$ cat src/rtl/uart_pkg.sv
// uart_pkg
//   Shared definitions for the oversampling UART receiver:
//   - rx_state_t   : receiver FSM state encoding
//   - P_NONE/P_ODD/P_EVE : parity type constants for PARITY_TYPE
//   - par_err_calc : parity error decision from XOR(data, parity bit)
package uart_pkg;

  typedef enum logic [2:0] {
    ST_IDLE,
    ST_START,
    ST_DATA,
    ST_PARITY,
    ST_STOP,
    ST_BRK_WAIT
  } rx_state_t;

  localparam int P_NONE = 0;
  localparam int P_ODD  = 1;
  localparam int P_EVE  = 2;

  // x is the XOR of all data bits and the received parity bit.
  function automatic logic par_err_calc(input int ptype, input logic x);
    logic err;
    err = 1'b0;
    if (ptype == P_ODD)      err = ~x;
    else if (ptype == P_EVE) err = x;
    return err;
  endfunction

endpackage

$ cat src/rtl/uart_os_tick.sv
// uart_os_tick
//   Free-running oversample tick generator: oTick pulses for one cycle
//   every DIV clock cycles, starting from reset.
//   Ports: iClk (clock), iRst (async active-low reset), oTick (tick pulse).
module uart_os_tick #(
  parameter int DIV = 325
) (
  input  logic iClk,
  input  logic iRst,
  output logic oTick
);

  localparam int CW = (DIV > 1) ? $clog2(DIV) : 1;
  localparam logic [CW-1:0] CNT_MAX = CW'(DIV - 1);
  localparam logic [CW-1:0] CNT_ONE = CW'(1);

  logic [CW-1:0] cnt_q, cnt_d;

  always_comb begin
    cnt_d = (cnt_q == CNT_MAX) ? '0 : cnt_q + CNT_ONE;
  end

  always_ff @(posedge iClk or negedge iRst) begin
    if (!iRst) cnt_q <= '0;
    else       cnt_q <= cnt_d;
  end

  assign oTick = (cnt_q == CNT_MAX);

endmodule

$ cat src/rtl/uart_rx_os.sv
// uart_rx_os
//   Oversampling UART receiver with receive buffer.
//   Ports:
//     iClk, iRst (async active-low)       : clock / reset
//     iRx                                 : serial line, idle high
//     iData_ready                         : consumer accepts head word
//     oData_rx, oPar_err, oFrm_err        : head word and its error flags
//     oData_valid                         : buffer not empty
//     oOvr_err, oBreak                    : one-cycle event pulses
//     oFifo_count                         : words held
//   Build option: define UART_RX_FIFO_EN for a FIFO_DEPTH-entry FIFO;
//   otherwise a single holding register is used.
module uart_rx_os
  import uart_pkg::*;
#(
  parameter int CLK_FREQ    = 50000000,
  parameter int BAUD_RATE   = 9600,
  parameter int OS_RATE     = 16,
  parameter int DATA_BITS   = 8,
  parameter int PARITY_TYPE = 0,
  parameter int STOP_BITS   = 1,
  parameter int FIFO_DEPTH  = 8
) (
  input  logic                        iClk,
  input  logic                        iRst,
  input  logic                        iRx,
  input  logic                        iData_ready,
  output logic [DATA_BITS-1:0]        oData_rx,
  output logic                        oData_valid,
  output logic                        oPar_err,
  output logic                        oFrm_err,
  output logic                        oOvr_err,
  output logic                        oBreak,
  output logic [$clog2(FIFO_DEPTH):0] oFifo_count
);

  localparam int DIV    = CLK_FREQ / (BAUD_RATE * OS_RATE);
  localparam int TC_W   = $clog2(OS_RATE) + 1;
  localparam int CNT_W  = $clog2(FIFO_DEPTH) + 1;
  localparam int WORD_W = DATA_BITS + 2;
`ifdef UART_RX_FIFO_EN
  localparam int EFF_DEPTH = FIFO_DEPTH;
`else
  localparam int EFF_DEPTH = 1;
`endif

  localparam logic [TC_W-1:0]  TC_ONE  = TC_W'(1);
  localparam logic [TC_W-1:0]  TC_HALF = TC_W'(OS_RATE / 2 - 1);
  localparam logic [TC_W-1:0]  TC_BIT  = TC_W'(OS_RATE - 1);
  localparam logic [3:0]       BC_ONE  = 4'd1;
  localparam logic [CNT_W-1:0] CNT_ONE = CNT_W'(1);

  logic tick;
  logic rx_meta_q, rx_sync_q;

  rx_state_t            state_q, state_d;
  logic [TC_W-1:0]      tick_cnt_q, tick_cnt_d;
  logic [3:0]           bit_cnt_q, bit_cnt_d;
  logic [DATA_BITS-1:0] shift_q, shift_d;
  logic                 par_bit_q, par_bit_d;
  logic                 frm_err_q, frm_err_d;
  logic                 brk_q, brk_d;
  logic                 ovr_q, ovr_d;

  logic              push, pop, full, push_ok;
  logic [WORD_W-1:0] push_word, head;
  logic [CNT_W-1:0]  count_q, count_d;

  uart_os_tick #(.DIV(DIV)) u_tick (
    .iClk  (iClk),
    .iRst  (iRst),
    .oTick (tick)
  );

  // Two-flop synchronizer; resets to the idle (high) line level.
  always_ff @(posedge iClk or negedge iRst) begin
    if (!iRst) begin
      rx_meta_q <= 1'b1;
      rx_sync_q <= 1'b1;
    end else begin
      rx_meta_q <= iRx;
      rx_sync_q <= rx_meta_q;
    end
  end

  // Receiver FSM next state. All timing advances only on oversample ticks;
  // tick_cnt counts ticks within the current bit so samples land mid-bit.
  always_comb begin
    state_d    = state_q;
    tick_cnt_d = tick_cnt_q;
    bit_cnt_d  = bit_cnt_q;
    shift_d    = shift_q;
    par_bit_d  = par_bit_q;
    frm_err_d  = frm_err_q;
    brk_d      = 1'b0;
    push       = 1'b0;
    push_word  = {par_err_calc(PARITY_TYPE, (^shift_q) ^ par_bit_q),
                  frm_err_q | ~rx_sync_q, shift_q};
    if (tick) begin
      case (state_q)
        ST_IDLE: begin
          if (!rx_sync_q) begin
            state_d    = ST_START;
            tick_cnt_d = '0;
            frm_err_d  = 1'b0;
            par_bit_d  = 1'b0;
          end
        end
        ST_START: begin
          if (tick_cnt_q == TC_HALF) begin
            tick_cnt_d = '0;
            bit_cnt_d  = '0;
            state_d    = rx_sync_q ? ST_IDLE : ST_DATA;
          end else begin
            tick_cnt_d = tick_cnt_q + TC_ONE;
          end
        end
        ST_DATA: begin
          if (tick_cnt_q == TC_BIT) begin
            tick_cnt_d = '0;
            shift_d    = {rx_sync_q, shift_q[DATA_BITS-1:1]};
            if (bit_cnt_q == 4'(DATA_BITS - 1)) begin
              bit_cnt_d = '0;
              state_d   = (PARITY_TYPE != P_NONE) ? ST_PARITY : ST_STOP;
            end else begin
              bit_cnt_d = bit_cnt_q + BC_ONE;
            end
          end else begin
            tick_cnt_d = tick_cnt_q + TC_ONE;
          end
        end
        ST_PARITY: begin
          if (tick_cnt_q == TC_BIT) begin
            tick_cnt_d = '0;
            par_bit_d  = rx_sync_q;
            state_d    = ST_STOP;
          end else begin
            tick_cnt_d = tick_cnt_q + TC_ONE;
          end
        end
        ST_STOP: begin
          if (tick_cnt_q == TC_BIT) begin
            tick_cnt_d = '0;
            // par_bit_q is cleared at frame start, so it reads 0 without parity.
            if ((bit_cnt_q == '0) && (shift_q == '0) && !par_bit_q && !rx_sync_q) begin
              brk_d   = 1'b1;
              state_d = ST_BRK_WAIT;
            end else if (bit_cnt_q == 4'(STOP_BITS - 1)) begin
              push    = 1'b1;
              state_d = ST_IDLE;
            end else begin
              bit_cnt_d = bit_cnt_q + BC_ONE;
              frm_err_d = frm_err_q | ~rx_sync_q;
            end
          end else begin
            tick_cnt_d = tick_cnt_q + TC_ONE;
          end
        end
        ST_BRK_WAIT: begin
          // Any low sample restarts the required run of high ticks.
          if (!rx_sync_q) begin
            tick_cnt_d = '0;
          end else if (tick_cnt_q == TC_BIT) begin
            tick_cnt_d = '0;
            state_d    = ST_IDLE;
          end else begin
            tick_cnt_d = tick_cnt_q + TC_ONE;
          end
        end
        default: state_d = ST_IDLE;
      endcase
    end
  end

  always_ff @(posedge iClk or negedge iRst) begin
    if (!iRst) begin
      state_q    <= ST_IDLE;
      tick_cnt_q <= '0;
      bit_cnt_q  <= '0;
      shift_q    <= '0;
      par_bit_q  <= 1'b0;
      frm_err_q  <= 1'b0;
      brk_q      <= 1'b0;
      ovr_q      <= 1'b0;
      count_q    <= '0;
    end else begin
      state_q    <= state_d;
      tick_cnt_q <= tick_cnt_d;
      bit_cnt_q  <= bit_cnt_d;
      shift_q    <= shift_d;
      par_bit_q  <= par_bit_d;
      frm_err_q  <= frm_err_d;
      brk_q      <= brk_d;
      ovr_q      <= ovr_d;
      count_q    <= count_d;
    end
  end

  // Buffer control. A pop in the same cycle frees the slot a full buffer
  // needs, so push-with-pop when full is accepted.
  assign pop     = (count_q != '0) && iData_ready;
  assign full    = (count_q == CNT_W'(EFF_DEPTH));
  assign push_ok = push && (!full || pop);
  assign ovr_d   = push && full && !pop;

  always_comb begin
    count_d = count_q;
    if (push_ok && !pop)      count_d = count_q + CNT_ONE;
    else if (!push_ok && pop) count_d = count_q - CNT_ONE;
  end

`ifdef UART_RX_FIFO_EN
  localparam int PTR_W = $clog2(FIFO_DEPTH);
  localparam logic [PTR_W-1:0] PTR_ONE = PTR_W'(1);

  logic [WORD_W-1:0] mem_q [FIFO_DEPTH];
  logic [PTR_W-1:0]  wr_ptr_q, wr_ptr_d, rd_ptr_q, rd_ptr_d;

  // Pointers wrap naturally because the depth is a power of two.
  always_comb begin
    wr_ptr_d = push_ok ? wr_ptr_q + PTR_ONE : wr_ptr_q;
    rd_ptr_d = pop     ? rd_ptr_q + PTR_ONE : rd_ptr_q;
  end

  always_ff @(posedge iClk or negedge iRst) begin
    if (!iRst) begin
      wr_ptr_q <= '0;
      rd_ptr_q <= '0;
    end else begin
      wr_ptr_q <= wr_ptr_d;
      rd_ptr_q <= rd_ptr_d;
    end
  end

  always_ff @(posedge iClk) begin
    if (push_ok) mem_q[wr_ptr_q] <= push_word;
  end

  assign head = mem_q[rd_ptr_q];
`else
  logic [WORD_W-1:0] hold_q, hold_d;

  always_comb begin
    hold_d = push_ok ? push_word : hold_q;
  end

  always_ff @(posedge iClk or negedge iRst) begin
    if (!iRst) hold_q <= '0;
    else       hold_q <= hold_d;
  end

  assign head = hold_q;
`endif

  // Head fields are masked while empty so stale storage never shows.
  assign oData_valid = (count_q != '0);
  assign oData_rx    = oData_valid ? head[DATA_BITS-1:0] : '0;
  assign oFrm_err    = oData_valid & head[DATA_BITS];
  assign oPar_err    = oData_valid & head[DATA_BITS+1];
  assign oOvr_err    = ovr_q;
  assign oBreak      = brk_q;
  assign oFifo_count = count_q;

endmodule

$ cat config.mk
export PLATFORM = asap7
export DESIGN_NAME = uart_rx_os
export DESIGN_NICKNAME = d
export VERILOG_FILES = /design/src/rtl/uart_pkg.sv /design/src/rtl/uart_os_tick.sv /design/src/rtl/uart_rx_os.sv
export SDC_FILE = /design/constraint.sdc
export NUM_CORES = 1
export LEC_CHECK = 0
export BUFFER_PORTS_ARGS = -buffer_cell BUFx2_ASAP7_75t_R
export CAP_MARGIN = 40
export CORE_ASPECT_RATIO = 1.1
export CORE_UTILIZATION = 40
export CORNER = TC
export CTS_BUF_LIST = BUFx16f_ASAP7_75t_R
export DETAILED_ROUTE_END_ITERATION = 6
export HOLD_SLACK_MARGIN = 6.0
export SLEW_MARGIN = 25
export SYNTH_ARGS = -nofsm -noshare
export SYNTH_HDL_FRONTEND = slang
export SYNTH_SLANG_ARGS = --single-unit
$ cat constraint.sdc
# times in ps, capacitances in fF
create_clock -name iClk -period 360 [get_ports iClk]
set_input_delay 18 -clock iClk [delete_from_list [all_inputs] [get_ports iClk]]
set_output_delay 18 -clock iClk [all_outputs]
set_load 1 [all_outputs]
$ cat asap7_excerpts/config.mk
# Excerpt of asap7/config.mk
# A value set with ?= is a default, which the design's own settings replace.
export DONT_USE_CELLS          = *x1p*_ASAP7* *xp*_ASAP7*
export DONT_USE_CELLS          += SDF* ICG*
export PLACE_DENSITY ?= 0.60
export MIN_ROUTING_LAYER       ?= M2
export MIN_CLK_ROUTING_LAYER   ?= M4
export MAX_ROUTING_LAYER       ?= M7
$ cat asap7_excerpts/tech.lef
# Excerpt of asap7/lef/asap7_tech_1x_201209.lef
LAYER M2
  TYPE ROUTING ;
  DIRECTION HORIZONTAL ;
  WIDTH 0.018 ;
  PITCH 0.045 0.036 ;
END M2
LAYER M3
  TYPE ROUTING ;
  DIRECTION VERTICAL ;
  PITCH 0.036 ;
  WIDTH 0.018 ;
END M3
LAYER M4
  TYPE ROUTING ;
  DIRECTION HORIZONTAL ;
  PITCH 0.048 ;
  WIDTH 0.024 ;
END M4
LAYER M5
  TYPE ROUTING ;
  DIRECTION VERTICAL ;
  PITCH 0.048 ;
  WIDTH 0.024 ;
END M5
LAYER M6
  TYPE ROUTING ;
  DIRECTION HORIZONTAL ;
  PITCH 0.064 ;
  WIDTH 0.032 ;
END M6
LAYER M7
  TYPE ROUTING ;
  DIRECTION VERTICAL ;
  PITCH 0.064 ;
  WIDTH 0.032 ;
  TYPE ROUTING ;
  DIRECTION VERTICAL ;
END M7
# Excerpt of asap7/lef/asap7sc7p5t_28_R_1x_220121a.lef
SITE asap7sc7p5t
  CLASS CORE ;
  SIZE 0.054 BY 0.270 ;
END asap7sc7p5t
$ cat asap7_excerpts/setRC.tcl
# Excerpt of asap7/setRC.tcl
# kohm/um and fF/um, for estimates until the routed wires are extracted.
set_layer_rc -layer M2 -resistance 4.62311E-02 -capacitance 1.84542E-01
set_layer_rc -layer M3 -resistance 3.63251E-02 -capacitance 1.53955E-01
set_layer_rc -layer M4 -resistance 2.03083E-02 -capacitance 1.89434E-01
set_layer_rc -layer M5 -resistance 1.93005E-02 -capacitance 1.71593E-01
set_layer_rc -layer M6 -resistance 1.18619E-02 -capacitance 1.76146E-01
set_layer_rc -layer M7 -resistance 1.25311E-02 -capacitance 1.47030E-01
set_wire_rc -signal -resistance 3.23151E-02 -capacitance 1.73323E-01
set_wire_rc -clock -resistance 5.13971E-02 -capacitance 1.44549E-01
$ cat asap7_excerpts/cells.lib
/* Excerpt of the cell library that the flow read, with its values unchanged. Cells: for some kinds
   of gate, the type with the most instances after synthesis (run 1). Some cells of the worst setup
   path after layout (run 1) are included. Some of that path's arcs have their delay table, with
   only the index points near the path's slews and loads. Of an arc's conditions, only those that
   set its delay on the path are kept. Units and nominal conditions, the same in each file, are
   given once. Everything else is left out. */
/* asap7/lib/NLDM/asap7sc7p5t_INVBUF_RVT_TT_nldm_220122.lib.gz */
library (asap7sc7p5t_INVBUF_RVT_TT_nldm_211120) {
  delay_model : table_lookup;
  capacitive_load_unit (1,ff);
  leakage_power_unit : "1pW";
  time_unit : "1ps";
  voltage_unit : "1V";
  nom_temperature : 25;
  nom_voltage : 0.7;
  operating_conditions (PVT_0P7V_25C) {
    process : 1;
    temperature : 25;
    voltage : 0.7;
  }
  lu_table_template (delay_template_7x7_x1) {
    variable_1 : input_net_transition;
    variable_2 : total_output_net_capacitance;
  }
  cell (INVx1_ASAP7_75t_R) {
    area : 0.04374;
    leakage_power () {
      value : 51.1588;
    }
    pin (Y) {
      direction : output;
      function : "!A";
      timing () {
        related_pin : "A";
        timing_sense : negative_unate;
        timing_type : combinational;
        cell_rise (delay_template_7x7_x1) {
          index_1 ("20, 40, 80");
          index_2 ("2.88, 5.76");
          values ( \
            "21.1646, 32.4575", \
            "28.2361, 39.9619", \
            "38.7407, 54.3196" \
          );
        }
      }
    }
    pin (A) {
      direction : input;
      capacitance : 0.619928;
    }
  }
}
/* asap7/lib/NLDM/asap7sc7p5t_OA_RVT_TT_nldm_211120.lib.gz */
library (asap7sc7p5t_OA_RVT_TT_nldm_211120) {
  lu_table_template (delay_template_7x7_x1) {
    variable_1 : input_net_transition;
    variable_2 : total_output_net_capacitance;
  }
  cell (OAI21x1_ASAP7_75t_R) {
    area : 0.11664;
    pin (Y) {
      direction : output;
      function : "(!A1 * !A2) + (!B)";
      timing () {
        related_pin : "B";
        timing_sense : negative_unate;
        timing_type : combinational;
        when : "(!A1 * A2)";
        cell_rise (delay_template_7x7_x1) {
          index_1 ("20, 40, 80");
          index_2 ("0.72, 1.44");
          values ( \
            "10.0604, 12.2765", \
            "13.3827, 16.5399", \
            "17.9001, 22.2885" \
          );
        }
      }
    }
    pin (A1) {
      direction : input;
      capacitance : 1.1124;
    }
    pin (A2) {
      direction : input;
      capacitance : 0.952497;
    }
    pin (B) {
      direction : input;
      capacitance : 1.25069;
    }
  }
}
/* asap7/lib/NLDM/asap7sc7p5t_SEQ_RVT_TT_nldm_220123.lib */
library (asap7sc7p5t_SEQ_RVT_TT_nldm_220123) {
  lu_table_template (delay_template_7x7) {
    variable_1 : input_net_transition;
    variable_2 : total_output_net_capacitance;
  }
  cell (DFFASRHQNx1_ASAP7_75t_R) {
    area : 0.37908;
    leakage_power () {
      value : 288.555;
    }
    pin (QN) {
      direction : output;
      function : "IQN";
      timing () {
        related_pin : "CLK";
        timing_sense : non_unate;
        timing_type : rising_edge;
        cell_fall (delay_template_7x7) {
          index_1 ("10, 20, 40");
          index_2 ("2.88, 5.76, 11.52, 23.04");
          values ( \
            "68.9454, 82.3745, 103.994, 142.767", \
            "72.3062, 85.7377, 107.359, 146.133", \
            "77.9739, 91.4094, 113.046, 151.79" \
          );
        }
      }
    }
    pin (CLK) {
      direction : input;
      capacitance : 0.462899;
    }
    pin (D) {
      direction : input;
      capacitance : 0.561679;
    }
    pin (RESETN) {
      direction : input;
      capacitance : 0.73979;
    }
    pin (SETN) {
      direction : input;
      capacitance : 1.07945;
    }
    ff (IQN,IQNN) {
      clear : "!SETN";
      clocked_on : "CLK";
      next_state : "!D";
      preset : "!RESETN";
    }
  }
}
/* asap7/lib/NLDM/asap7sc7p5t_SIMPLE_RVT_TT_nldm_211120.lib.gz */
library (asap7sc7p5t_SIMPLE_RVT_TT_nldm_211120) {
  lu_table_template (delay_template_7x7_x1) {
    variable_1 : input_net_transition;
    variable_2 : total_output_net_capacitance;
  }
  cell (AND2x2_ASAP7_75t_R) {
    area : 0.08748;
    leakage_power () {
      value : 149.786;
    }
    pin (Y) {
      direction : output;
      function : "(A * B)";
    }
    pin (A) {
      direction : input;
      capacitance : 0.483326;
    }
    pin (B) {
      direction : input;
      capacitance : 0.526322;
    }
  }
  cell (OR5x1_ASAP7_75t_R) {
    area : 0.11664;
    pin (Y) {
      direction : output;
      function : "(A) + (B) + (C) + (D) + (E)";
      timing () {
        related_pin : "C";
        timing_sense : positive_unate;
        timing_type : combinational;
        cell_fall (delay_template_7x7_x1) {
          index_1 ("5, 10, 20, 40");
          index_2 ("2.88, 5.76, 11.52");
          values ( \
            "54.8242, 66.6973, 87.219", \
            "55.9246, 67.7961, 88.3239", \
            "57.9767, 69.8347, 90.3825", \
            "61.8386, 73.7033, 94.2386" \
          );
        }
      }
    }
    pin (A) {
      direction : input;
      capacitance : 0.516661;
    }
    pin (B) {
      direction : input;
      capacitance : 0.469667;
    }
    pin (C) {
      direction : input;
      capacitance : 0.468006;
    }
    pin (D) {
      direction : input;
      capacitance : 0.468636;
    }
    pin (E) {
      direction : input;
      capacitance : 0.505944;
    }
  }
}
======== Word-level counts from Yosys, hierarchy flattened ========
Cells that the tools add are included.
word-level totals
  bits in registers ....................... 48
  bits of input ports ..................... 4
  output and inout port bits .............. 17
  word-level logic and storage cells ...... 117
cells by class
  add/sub/neg operators ................... 5
  equality and inequality tests ........... 21
  multiplexer cells ....................... 44
  bitwise operators ....................... 3
  reduce and logical (&&, ||, !) cells .... 31
operators by type and width
  cell                   count
  $mux W4                8
  $mux W3                10
  $mux W5                4
  $ne A2 B2 Y1 const B   10
  $pmux W5 S4            1
  $pmux W3 S6            1
  $mux W1                14
  $pmux W4 S3            1
  $reduce_and A10 Y1     1
  $add A9 B1 Y9 const B  1
  $eq A9 B9 Y1 const B   1
  $logic_and A1 B1 Y1    9
  $mux W9                1
  $add A4 B1 Y4 const B  2
  $logic_not A8 Y1       1
  $mux W8                1
  $reduce_bool A4 Y1     2
  $reduce_and A7 Y1      1
  $eq A3 B2 Y1 const B   2
  $eq A3 B3 Y1 const B   2
  $reduce_and A3 Y1      2
  $reduce_and A6 Y1      1
  $reduce_bool A2 Y1     3
  $add A5 B1 Y5 const B  1
  19 further kinds       24

======== Depth between registers and ports, before layout ========
Gate-level depths: netlist (run 1).
  depth in word-level cells ............... 13
  depth in mapped cells ................... 9
  gate-level depth less buffers ........... 7

======== Cells and area by module ========
Synthesis (run 1) repeated with hierarchy kept, for this count alone.
unflattened totals
  cells, all modules ...................... 284
  area total of the unflattened synthesis .. 41.218 sq um
modules (own cells, without submodules)
  module        times used  cells an instance  area each (sq um)  seq. area each (sq um)
  uart_rx_os    1           241                34.423             14.784
  uart_os_tick  1           43                 6.794              3.412

======== Least setup slack after synthesis (run 1) ========
Ideal clock, no wire load.
  path kind ............................... register -> register
  start ................................... reg u_tick.cnt_q[3]
  end ..................................... reg bit_cnt_q[2]
  library setup time ...................... 28.6 ps
  arrival time ............................ 318.0 ps
  required time ........................... 331.4 ps
  slack ................................... 13.4 ps
  cell stages (with the launch flop) ...... 8
  buffers on the path ..................... 1
  clock period less this slack ............ 346.6 ps
  cells stage by stage .................... DFFASRHQNx1 > NAND2x1 > OR5x1 > OR3x2 > OR5x1 > BUFx6f > OR5x1 > OAI21x1
between the ends
  longest elaborated chain between the ends .. 2
ends and longest elaborated chain
  element                             RTL line            text
  from (decl)                         uart_os_tick.sv:17  logic [CW-1:0] cnt_q, cnt_d;
  from (signal assigned)              uart_os_tick.sv:25  else cnt_q <= cnt_d;
  $eq A9 B9 Y1                        uart_os_tick.sv:28  assign oTick = (cnt_q == CNT_MAX);
  $reduce_and A7 Y1 (no source line)  -
  to (signal assigned)                uart_rx_os.sv:189   bit_cnt_q <= bit_cnt_d;
  to (decl)                           uart_rx_os.sv:58    logic [3:0] bit_cnt_q, bit_cnt_d;
No other way between the ends.
A chain may end at the register's enable or synchronous reset.

======== Worst setup path after layout (run 1) ========
  start ................................... reg state_q[1]
  end ..................................... reg bit_cnt_q[2]
between the ends
  longest elaborated chain between the ends .. 3
  elaborated cells on any way between the ends .. 11
  classes of those cells .................. 8 x eq/ne; 1 x mux; 2 x reduce/logical
ends and longest elaborated chain
  element                                                              RTL line           text
  from (decl)                                                          uart_rx_os.sv:56   rx_state_t state_q, state_d;
  from (signal assigned)                                               uart_rx_os.sv:187  state_q <= state_d;
  $eq A3 B3 Y1, or another cell as far along                           uart_rx_os.sv:100  case (state_q)
  $ne A2 B2 Y1 (no source line) or $reduce_bool A3 Y1 (tied branches)  -
  $reduce_and A7 Y1 (no source line)                                   -
Several ways; a longest one is shown, not always the timed one.

======== Use of the excerpt's cells after synthesis (run 1) ========
instances and area
  library cell      count  area (sq um)
  DFFASRHQNx1       48     18.196
  AND2x2            30     2.624
  INVx1             27     1.181
  OAI21x1           7      0.816
  OR5x1             5      0.583
  other types (29)  170    17.948
  total             287    41.349

======== Slew, load and delay along the final worst setup path (run 1) ========
With extracted wires. A load is pins plus wire; the timer also models wire resistance, so a delay can differ from the table's value at that load.
launch
  path kind ............................... register -> register
  clock arrival at the launching flip-flop .. 40.6 ps
arc by arc
  library cell  pins       transitions   input wire delay (ps)  input transition (ps)  fanout  load capacitance (fF)  cell delay (ps)
  DFFASRHQNx1   CLK to QN  rise to fall  0.0                    11.7                   8       6.45                   85.4
  INVx1         A to Y     fall to rise  0.3                    62.5                   5       4.14                   40.1
  NAND2x1       A to Y     rise to fall  0.2                    51.2                   3       3.00                   23.4
  OA211x2       A2 to Y    fall to fall  0.2                    27.6                   1       0.65                   36.1
  OR5x1         C to Y     fall to fall  0.1                    12.7                   5       3.99                   60.7
  OR5x1         E to Y     fall to fall  0.6                    40.8                   1       1.36                   55.7
  OAI21x1       B to Y     fall to rise  0.1                    21.0                   1       0.72                   10.2
end of the path
  arrival time ............................ 353.9 ps
  required time ........................... 382.1 ps
  slack ................................... 28.2 ps

==> out/qor.yml, run 1 <==
yosys:
  synth_adder_area_share: 0
  mappedNetlistArea_um2: 41.3
  netlist-cell-type-count: 34
  post_synth.cell_area_avg_um2: 0.144
  async_reset_ff_frac: 1.00
  synth_cells: 287
  synth-seq-cells: 48
  largest_family_of_logic_cells_by_synthesized_area: "simple AND/OR/NAND/NOR gates"
  ys_warn_count: 1
  synth-xor-area-share: 0.0349
  synth_flop_cell: "DFFASRHQNx1_ASAP7_75t_R"
  seq_area_frac_synth: 0.440
  synth_compound_gate_area_share: 0.176
  synth-simple-area-share: 0.288
floorplan:
  core_area_um2: 102
  floorplan.die_area_um2: 148
  start_util: 0.406
  rows: 39
  ioPinCount: 21
  die_h_um: 12.7
  die_w_um: 11.7
final_layout:
  instances_no_fill: 446
  antenna-diode-count: 0
  nNetsFinal: 371
  area_delta_synth_final_pct: 19.7
  stdcell_area_um2: 49.5
  finish.utilization: 0.486
  drive_above_1_share: 0.304
outcome:
  outcome: "finished, final reports clean"
route:
  vias: 2702
  routed_wirelength_um: 693
  route.detailed.drc: 0
  drt-pass1-iter-count: 3
  routed_via_density: 6.06
  routedWlPerCell_um: 1.55
  drt_iter0_drc: 48
  ant_nets: 0
placed_design:
  detailedPlacementHpwl_um: 527
  place.detailed.instances: 435
  placement.io_buffers: 19
  final_weighted_congestion_of_routability_driven_global_placement: 0.512
  post_dp_cell_area_um2: 47.5
setup_path:
  wp_data_arrival_ps: 354
  worstSetupPathType: "flip-flop to flip-flop"
  crit_start_category: "flip-flop"
  setup.worst_path.end_class: "flip-flop"
  critPathMaxFanout: 8
  cp.required_ps: 382
pwr:
  clockPowerShare: 0.427
  seqPwrFrac: 0.332
  power_per_cell_area_mw_per_mm2: 7650
  combinationalPowerShare: 0.241
  cell_internal_pwr_mw: 0.256
  netSwitchingFraction: 0.323
  vdd_drop_max_uv: 3520
  total_switching_power_mw: 0.122
  total_leakage_power_nw: 40.5
timing:
  grt_setup_unrepaired: "no"
  setup-tns-final_ps: 0
  timing.final.hold_violations: 0
  post-route-period-util: 0.922
  report.final.setup_viol: 0
  fmax_ghz: 3.01
  worst_slew_margin_relative_to_its_limit: 0.495
  layout_min_cycle_time_ps: 332
  finalMaxSlewViolations: 0
  tightest_slew_ps: 162
  final.setup_skew_ps: 3.00
clocking:
  cts.clk_slew.worst_paths_ps: 12
  cts_made_buffers: 5
  clk-insertion-delay-late_ps: 42
  tritoncts: "built"
  postCtsSetupRepairBufs: 0
  cts-root-buf: "BUFx16f_ASAP7_75t_R"
  cts_buffer_depth: 2
  clock_tree.htree_level_count: 2
  clock_sink_total: 48
  postCtsResizedCells: 0
global_routing:
  grt_max_degree: 35
  gr_overflow_total: 0
  track_usage: 0.0603
  grt_first_pass_wirelength_mm: 1.17
  number_of_global_route_vias_before_repair: 2538
min_path:
  worst_hold_path_type: "input pin to flip-flop"
run:
  maxCapViolCount: 0
cells by family after synthesis:
group / Yosys count
AND/OR/NAND/NOR: 126
AO/OA/AOI/OAI: 60
flip-flops: 48
buffers and inverters: 42
XOR/XNOR: 9
other: 2
layout by cell type, fill, tap and decap left out, types with 6 or more instances in the layout:
cell,synthesis,routed
DFFASRHQNx1_ASAP7_75t_R,48,48
INVx1_ASAP7_75t_R,27,27
AO21x1_ASAP7_75t_R,6,6
BUFx2_ASAP7_75t_R,8,22
NOR2x1_ASAP7_75t_R,21,21
AND3x1_ASAP7_75t_R,11,11
OAI21x1_ASAP7_75t_R,7,7
NAND2x1_ASAP7_75t_R,22,22
AND2x2_ASAP7_75t_R,30,30
AOI21x1_ASAP7_75t_R,23,23
OR3x1_ASAP7_75t_R,10,10
TIEHIx1_ASAP7_75t_R,1,48
BUFx3_ASAP7_75t_R,6,19
OR2x2_ASAP7_75t_R,6,6
AND5x1_ASAP7_75t_R,6,6
OA21x2_ASAP7_75t_R,9,9
metal layers:
layer  routed length [um]  vias to the layer above  global-route usage
M4                     44                       14              0.0179
M5                     14                        0              0.0157
M3                    368                       80               0.126
M2                    266                     1528               0.135
M6                      0                        0                   0
M1                      -                     1080                   -
M7                      0                        -                   0
synth_stat cells (2+ instances only):
cell / n / area [um^2]
DFFASRHQNx1_ASAP7_75t_R: 48 / 18.2
AND2x2_ASAP7_75t_R: 30 / 2.62
INVx1_ASAP7_75t_R: 27 / 1.18
AOI21x1_ASAP7_75t_R: 23 / 2.68
NAND2x1_ASAP7_75t_R: 22 / 1.92
NOR2x1_ASAP7_75t_R: 21 / 1.84
AND3x1_ASAP7_75t_R: 11 / 0.962
OR3x1_ASAP7_75t_R: 10 / 0.875
OA21x2_ASAP7_75t_R: 9 / 0.919
BUFx2_ASAP7_75t_R: 8 / 0.583
OAI21x1_ASAP7_75t_R: 7 / 0.816
AND5x1_ASAP7_75t_R: 6 / 0.700
AO21x1_ASAP7_75t_R: 6 / 0.525
BUFx3_ASAP7_75t_R: 6 / 0.525
OR2x2_ASAP7_75t_R: 6 / 0.525
AND4x1_ASAP7_75t_R: 5 / 0.510
NOR3x1_ASAP7_75t_R: 5 / 0.802
OR5x1_ASAP7_75t_R: 5 / 0.583
XNOR2x2_ASAP7_75t_R: 5 / 0.802
OA211x2_ASAP7_75t_R: 4 / 0.467
XOR2x2_ASAP7_75t_R: 4 / 0.642
AO211x2_ASAP7_75t_R: 3 / 0.700
AO22x1_ASAP7_75t_R: 3 / 0.394
AOI211x1_ASAP7_75t_R: 2 / 0.350
OR4x1_ASAP7_75t_R: 2 / 0.204
worst max-delay path, stage by stage, from the launching register on:
cell and delay, ps:
DFFASRHQNx1_ASAP7_75t_R 85, INVx1_ASAP7_75t_R 40, NAND2x1_ASAP7_75t_R 23, OA211x2_ASAP7_75t_R 36
OR5x1_ASAP7_75t_R 61, OR5x1_ASAP7_75t_R 56, OAI21x1_ASAP7_75t_R 10
power by group through the flow:
stage	combinational, mW	clock (mW)	sequential (mW)
2_1_floorplan	0.0592	0	0.126
3_3_place_gp	0.0921	0	0.128
3_5_place_dp	0.0923	0	0.128
4_1_cts	0.0930	0.165	0.126
5_1_grt	0.0977	0.170	0.127
6_report	0.0912	0.162	0.126
cell type report:
cell class / instances / area, um^2
tie: 49 / 2.14
multi-input combinational: 195 / 20.6
timing repair buffer: 41 / 3.27
inverter: 27 / 1.18
tap: 78 / 2.27
sequential: 48 / 18.2
clock inverter: 3 / 0.219
clock buffer: 5 / 1.60
fill: 559 / 52.3
flip-flops by register name, summed over array words and instances, names as in the netlist, 3 cells and up:
signal and cells:
bit_cnt_q 4, shift_q 8, oFifo_count 4, u_tick.cnt_q 9, head 9, state_q 3, tick_cnt_q 5
worst paths after layout:
check | cells after the start | to | startpoint | slack [ps]
setup reg to reg | 6 | bit_cnt_q[2] | state_q[1] | 28
hold / removal | 3 | rx_meta_q | iRx | 12
max in group asynchronous | 3 | oBreak | iRst | 247
setup / recovery | 6 | bit_cnt_q[2] | state_q[1] | 28
hold reg to reg | 1 | rx_sync_q | rx_meta_q | 47
min in group asynchronous | 2 | oFifo_count[2] | iRst | 16
through the flow:
step / hold slack (ps) / power [mW] / setup WS [ps]
global route: 10.4 / 0.394 / 19.3
global placement: 23.5 / 0.220 / 29.2
CTS: 10.8 / 0.383 / 29.7
finish: 11.6 / 0.379 / 28.2
detailed placement: 23.5 / 0.220 / 26.2
floorplan: -8.67 / 0.186 / 13.4
repair_timing:
action | in CTS | in global routing
endpoints found under the setup margin | 0 | 0
hold endpoints to repair | 3 | 0
hold buffers | 3 | 0
Power figures use the tool's default switching activity.
==> run 2: changes to the inputs <==
Settings changed: CTS_BUF_LIST BUFx16f_ASAP7_75t_R to default, PLACE_DENSITY from default to 0.69.
==> run 2 against run 1 <==
Compared with the run above:
- design area down 1.3%
- combinational power up 2.3%
- register-to-register slack worse by 7 ps
- clock skew up 2.9 ps
- power down 21%
- critical path depth unchanged
- cell count up 1.3%
- flip-flop and latch count unchanged
- via count up 3.7%
- critical path type unchanged
- critical endpoint unchanged
- largest power group is now sequential cells
- highest routed layer unchanged
==> out/qor.yml, run 2 (synthesized netlist as in run 1, its figures left out) <==
setup_path:
  critPathMaxFanout: 7  # was 8
  setup.worst_path.end_class: "flip-flop"  # unchanged
  reg2reg_to: "bit_cnt_q[2]"  # unchanged
  critPathSlowestCell: "DFFASRHQNx1_ASAP7_75t_R"  # unchanged
  regToRegSetupSlack_ps: 22  # was 28 ps
  path_cells: "INVx1 -> NAND2x1 -> OA211x2 -> OR5x1 -> OR5x1 -> OAI21x1"  # unchanged
  wp_data_arrival_ps: 378  # was 354 ps
  r2r_startpoint: "state_q[1]"  # unchanged
  worstSetupPathType: "flip-flop to flip-flop"  # unchanged
  cp.required_ps: 400  # was 382 ps
  crit_top_cell: "OR5x1_ASAP7_75t_R"  # unchanged
  critical_path.max_stage_delay_ps: 91  # was 85 ps
  crit_start_category: "flip-flop"  # unchanged
  r2r.worst_path.cells: 6  # unchanged
final_layout:
  antenna-diode-count: 0  # unchanged
  regArea_um2: 18.2  # unchanged
  multi_input_gate_area_um2: 20.6  # unchanged
  drive_above_1_share: 0.316  # was 0.304
  stdcell_area_um2: 48.9  # was 49.5 um^2
  nNetsFinal: 377  # was 371
  area_delta_synth_final_pct: 18.2  # was 19.7%
  commonest_cells_after_routing_fill_and_taps_aside: "DFFASRHQNx1_ASAP7_75t_R, TIEHIx1_ASAP7_75t_R, BUFx2_ASAP7_75t_R, AND2x2_ASAP7_75t_R, INVx1_ASAP7_75t_R"  # was DFFASRHQNx1_ASAP7_75t_R, TIEHIx1_ASAP7_75t_R, AND2x2_ASAP7_75t_R, INVx1_ASAP7_75t_R, AOI21x1_ASAP7_75t_R
  instances_no_fill: 452  # was 446
  num-fill-cells: 544  # was 559
timing:
  final.setup.worst_slack_ps: 21.7  # was 28.2 ps
  grt_setup_unrepaired: "no"  # unchanged
  final.setup_skew_ps: 5.90  # was 3.00 ps
  post-route-period-util: 0.940  # was 0.922
  finalMaxSlewViolations: 0  # unchanged
  worst_slew_margin_relative_to_its_limit: 0.557  # was 0.495
  layout_min_cycle_time_ps: 338  # was 332 ps
  fmax_ghz: 2.96  # was 3.01 GHz
  timing.final.hold_violations: 0  # unchanged
  setup-tns-final_ps: 0  # unchanged
  tightest_slew_ps: 142  # was 162 ps
  report.final.setup_viol: 0  # unchanged
floorplan:
  start_util: 0.406  # unchanged
  rows: 39  # unchanged
  die_w_um: 11.7  # unchanged
  core_area_um2: 102  # unchanged
  die_h_um: 12.7  # unchanged
  ioPinCount: 21  # unchanged
  floorplan.die_area_um2: 148  # unchanged
global_routing:
  grt_first_pass_wirelength_mm: 1.16  # was 1.17 mm
  grt_max_degree: 33  # was 35
  track_usage: 0.0598  # was 0.0603
  number_of_global_route_vias_before_repair: 2567  # was 2,538
  gr_overflow_total: 0  # unchanged
clocking:
  cts.clk_slew.worst_paths_ps: 45  # was 12 ps
  postCtsResizedCells: 0  # unchanged
  cts_made_buffers: 5  # unchanged
  tritoncts: "built"  # unchanged
  cts-root-buf: "BUFx2_ASAP7_75t_R"  # was BUFx16f_ASAP7_75t_R
  cts_buffer_depth: 2  # unchanged
  clock_sink_total: 48  # unchanged
  clock_tree.htree_level_count: 2  # unchanged
  clk-insertion-delay-late_ps: 59  # was 42 ps
route:
  route.detailed.drc: 0  # unchanged
  ant_nets: 0  # unchanged
  vias: 2801  # was 2,702
  routed_wirelength_um: 707  # was 693 um
  drt_iter0_drc: 62  # was 48
  routed_via_density: 6.20  # was 6.06
  m4_wirelength_um: 53  # was 44 um
  drt-pass1-iter-count: 2  # was 3
  routedLengthm2_um: 253  # was 266 um
  m3_length_um: 386  # was 368 um
  routedWlPerCell_um: 1.56  # was 1.55 um
pwr:
  power_per_cell_area_mw_per_mm2: 6110  # was 7650 mW/mm^2
  total_leakage_power_nw: 38.9  # was 40.5 nW
  vdd_drop_max_uv: 3410  # was 3520 uV
  report.power.total_mw: 0.298  # was 0.379 mW
min_path:
  min_path_cells: 4  # was 3
  min_from: "iData_ready"  # was iRx
  min_to: "oFifo_count[2]"  # was rx_meta_q
  worst_hold_path_type: "input pin to flip-flop"  # unchanged
placed_design:
  placement.io_buffers: 19  # unchanged
  place.detailed.instances: 435  # unchanged
  final_weighted_congestion_of_routability_driven_global_placement: 0.516  # was 0.512
  pre_cts_slack_ps: 29.1  # was 26.2 ps
  detailedPlacementHpwl_um: 527  # about the same
  post_dp_cell_area_um2: 47.5  # unchanged
run:
  maxCapViolCount: 0  # unchanged
outcome:
  outcome: "finished, final reports clean"  # unchanged
==> run 2: cell type report <==
type / instances / share of cell area
multi-input combinational: 195 / 0.422
sequential: 48 / 0.372
timing repair buffer: 47 / 0.0758
tap: 78 / 0.0466
tie: 49 / 0.0439
inverter: 27 / 0.0242
clock buffer: 6 / 0.0116
clock inverter: 2 / 0.00328
==> run 2: metal layers <==
layer	vias up	global-route usage	share of wire
M1	1092	-	-
M2	1576	0.128	0.36
M3	114	0.130	0.55
M4	19	0.0182	0.075
M5	0	0.0154	0.020
M6	0	0	0
M7	-	0	0
==> run 2: timing repair <==
action | in CTS | in global routing
hold buffers | 9 | 0
setup buffers | 0 | 0
hold endpoints to repair | 35 | 0
==> run 2: how the worst max path moves through the flow <==
stage / start / endpoint / slack, ps
after floorplan: u_tick.cnt_q[3] / bit_cnt_q[2] / 13
after global placement: state_q[0] / bit_cnt_q[2] / 35
after detailed placement: state_q[2] / bit_cnt_q[2] / 29
after CTS: state_q[2] / bit_cnt_q[2] / 24
after global routing: state_q[1] / bit_cnt_q[2] / 16
final: state_q[1] / bit_cnt_q[2] / 22
==> run 2: worst max-delay path: cells and delay by family, from the launching register on <==
| kind | cells | cell delay, ps |
|---|---|---|
| compound gates | 2 | 47 |
| flops | 1 | 91 |
| buf+inv | 1 | 40 |
| simple gates | 3 | 139 |
==> run 2: where the power goes <==
group	leakage [nW]	total (mW)	internal (mW)	switching [mW]
Combinational	30.3	0.0933	0.0432	0.0501
Sequential	7.74	0.124	0.113	0.0111
Clock	0.827	0.0813	0.0284	0.0529
==> run 2: metrics by stage <==
| stage | hold WS [ps] | util |
|---|---|---|
| finish | 10.1 | 0.480 |
| global route | 8.06 | 0.480 |
| CTS | 7.44 | 0.480 |
| detailed placement | 23.6 | 0.466 |
| global placement | 23.6 | 0.466 |
| floorplan | -8.67 | - |
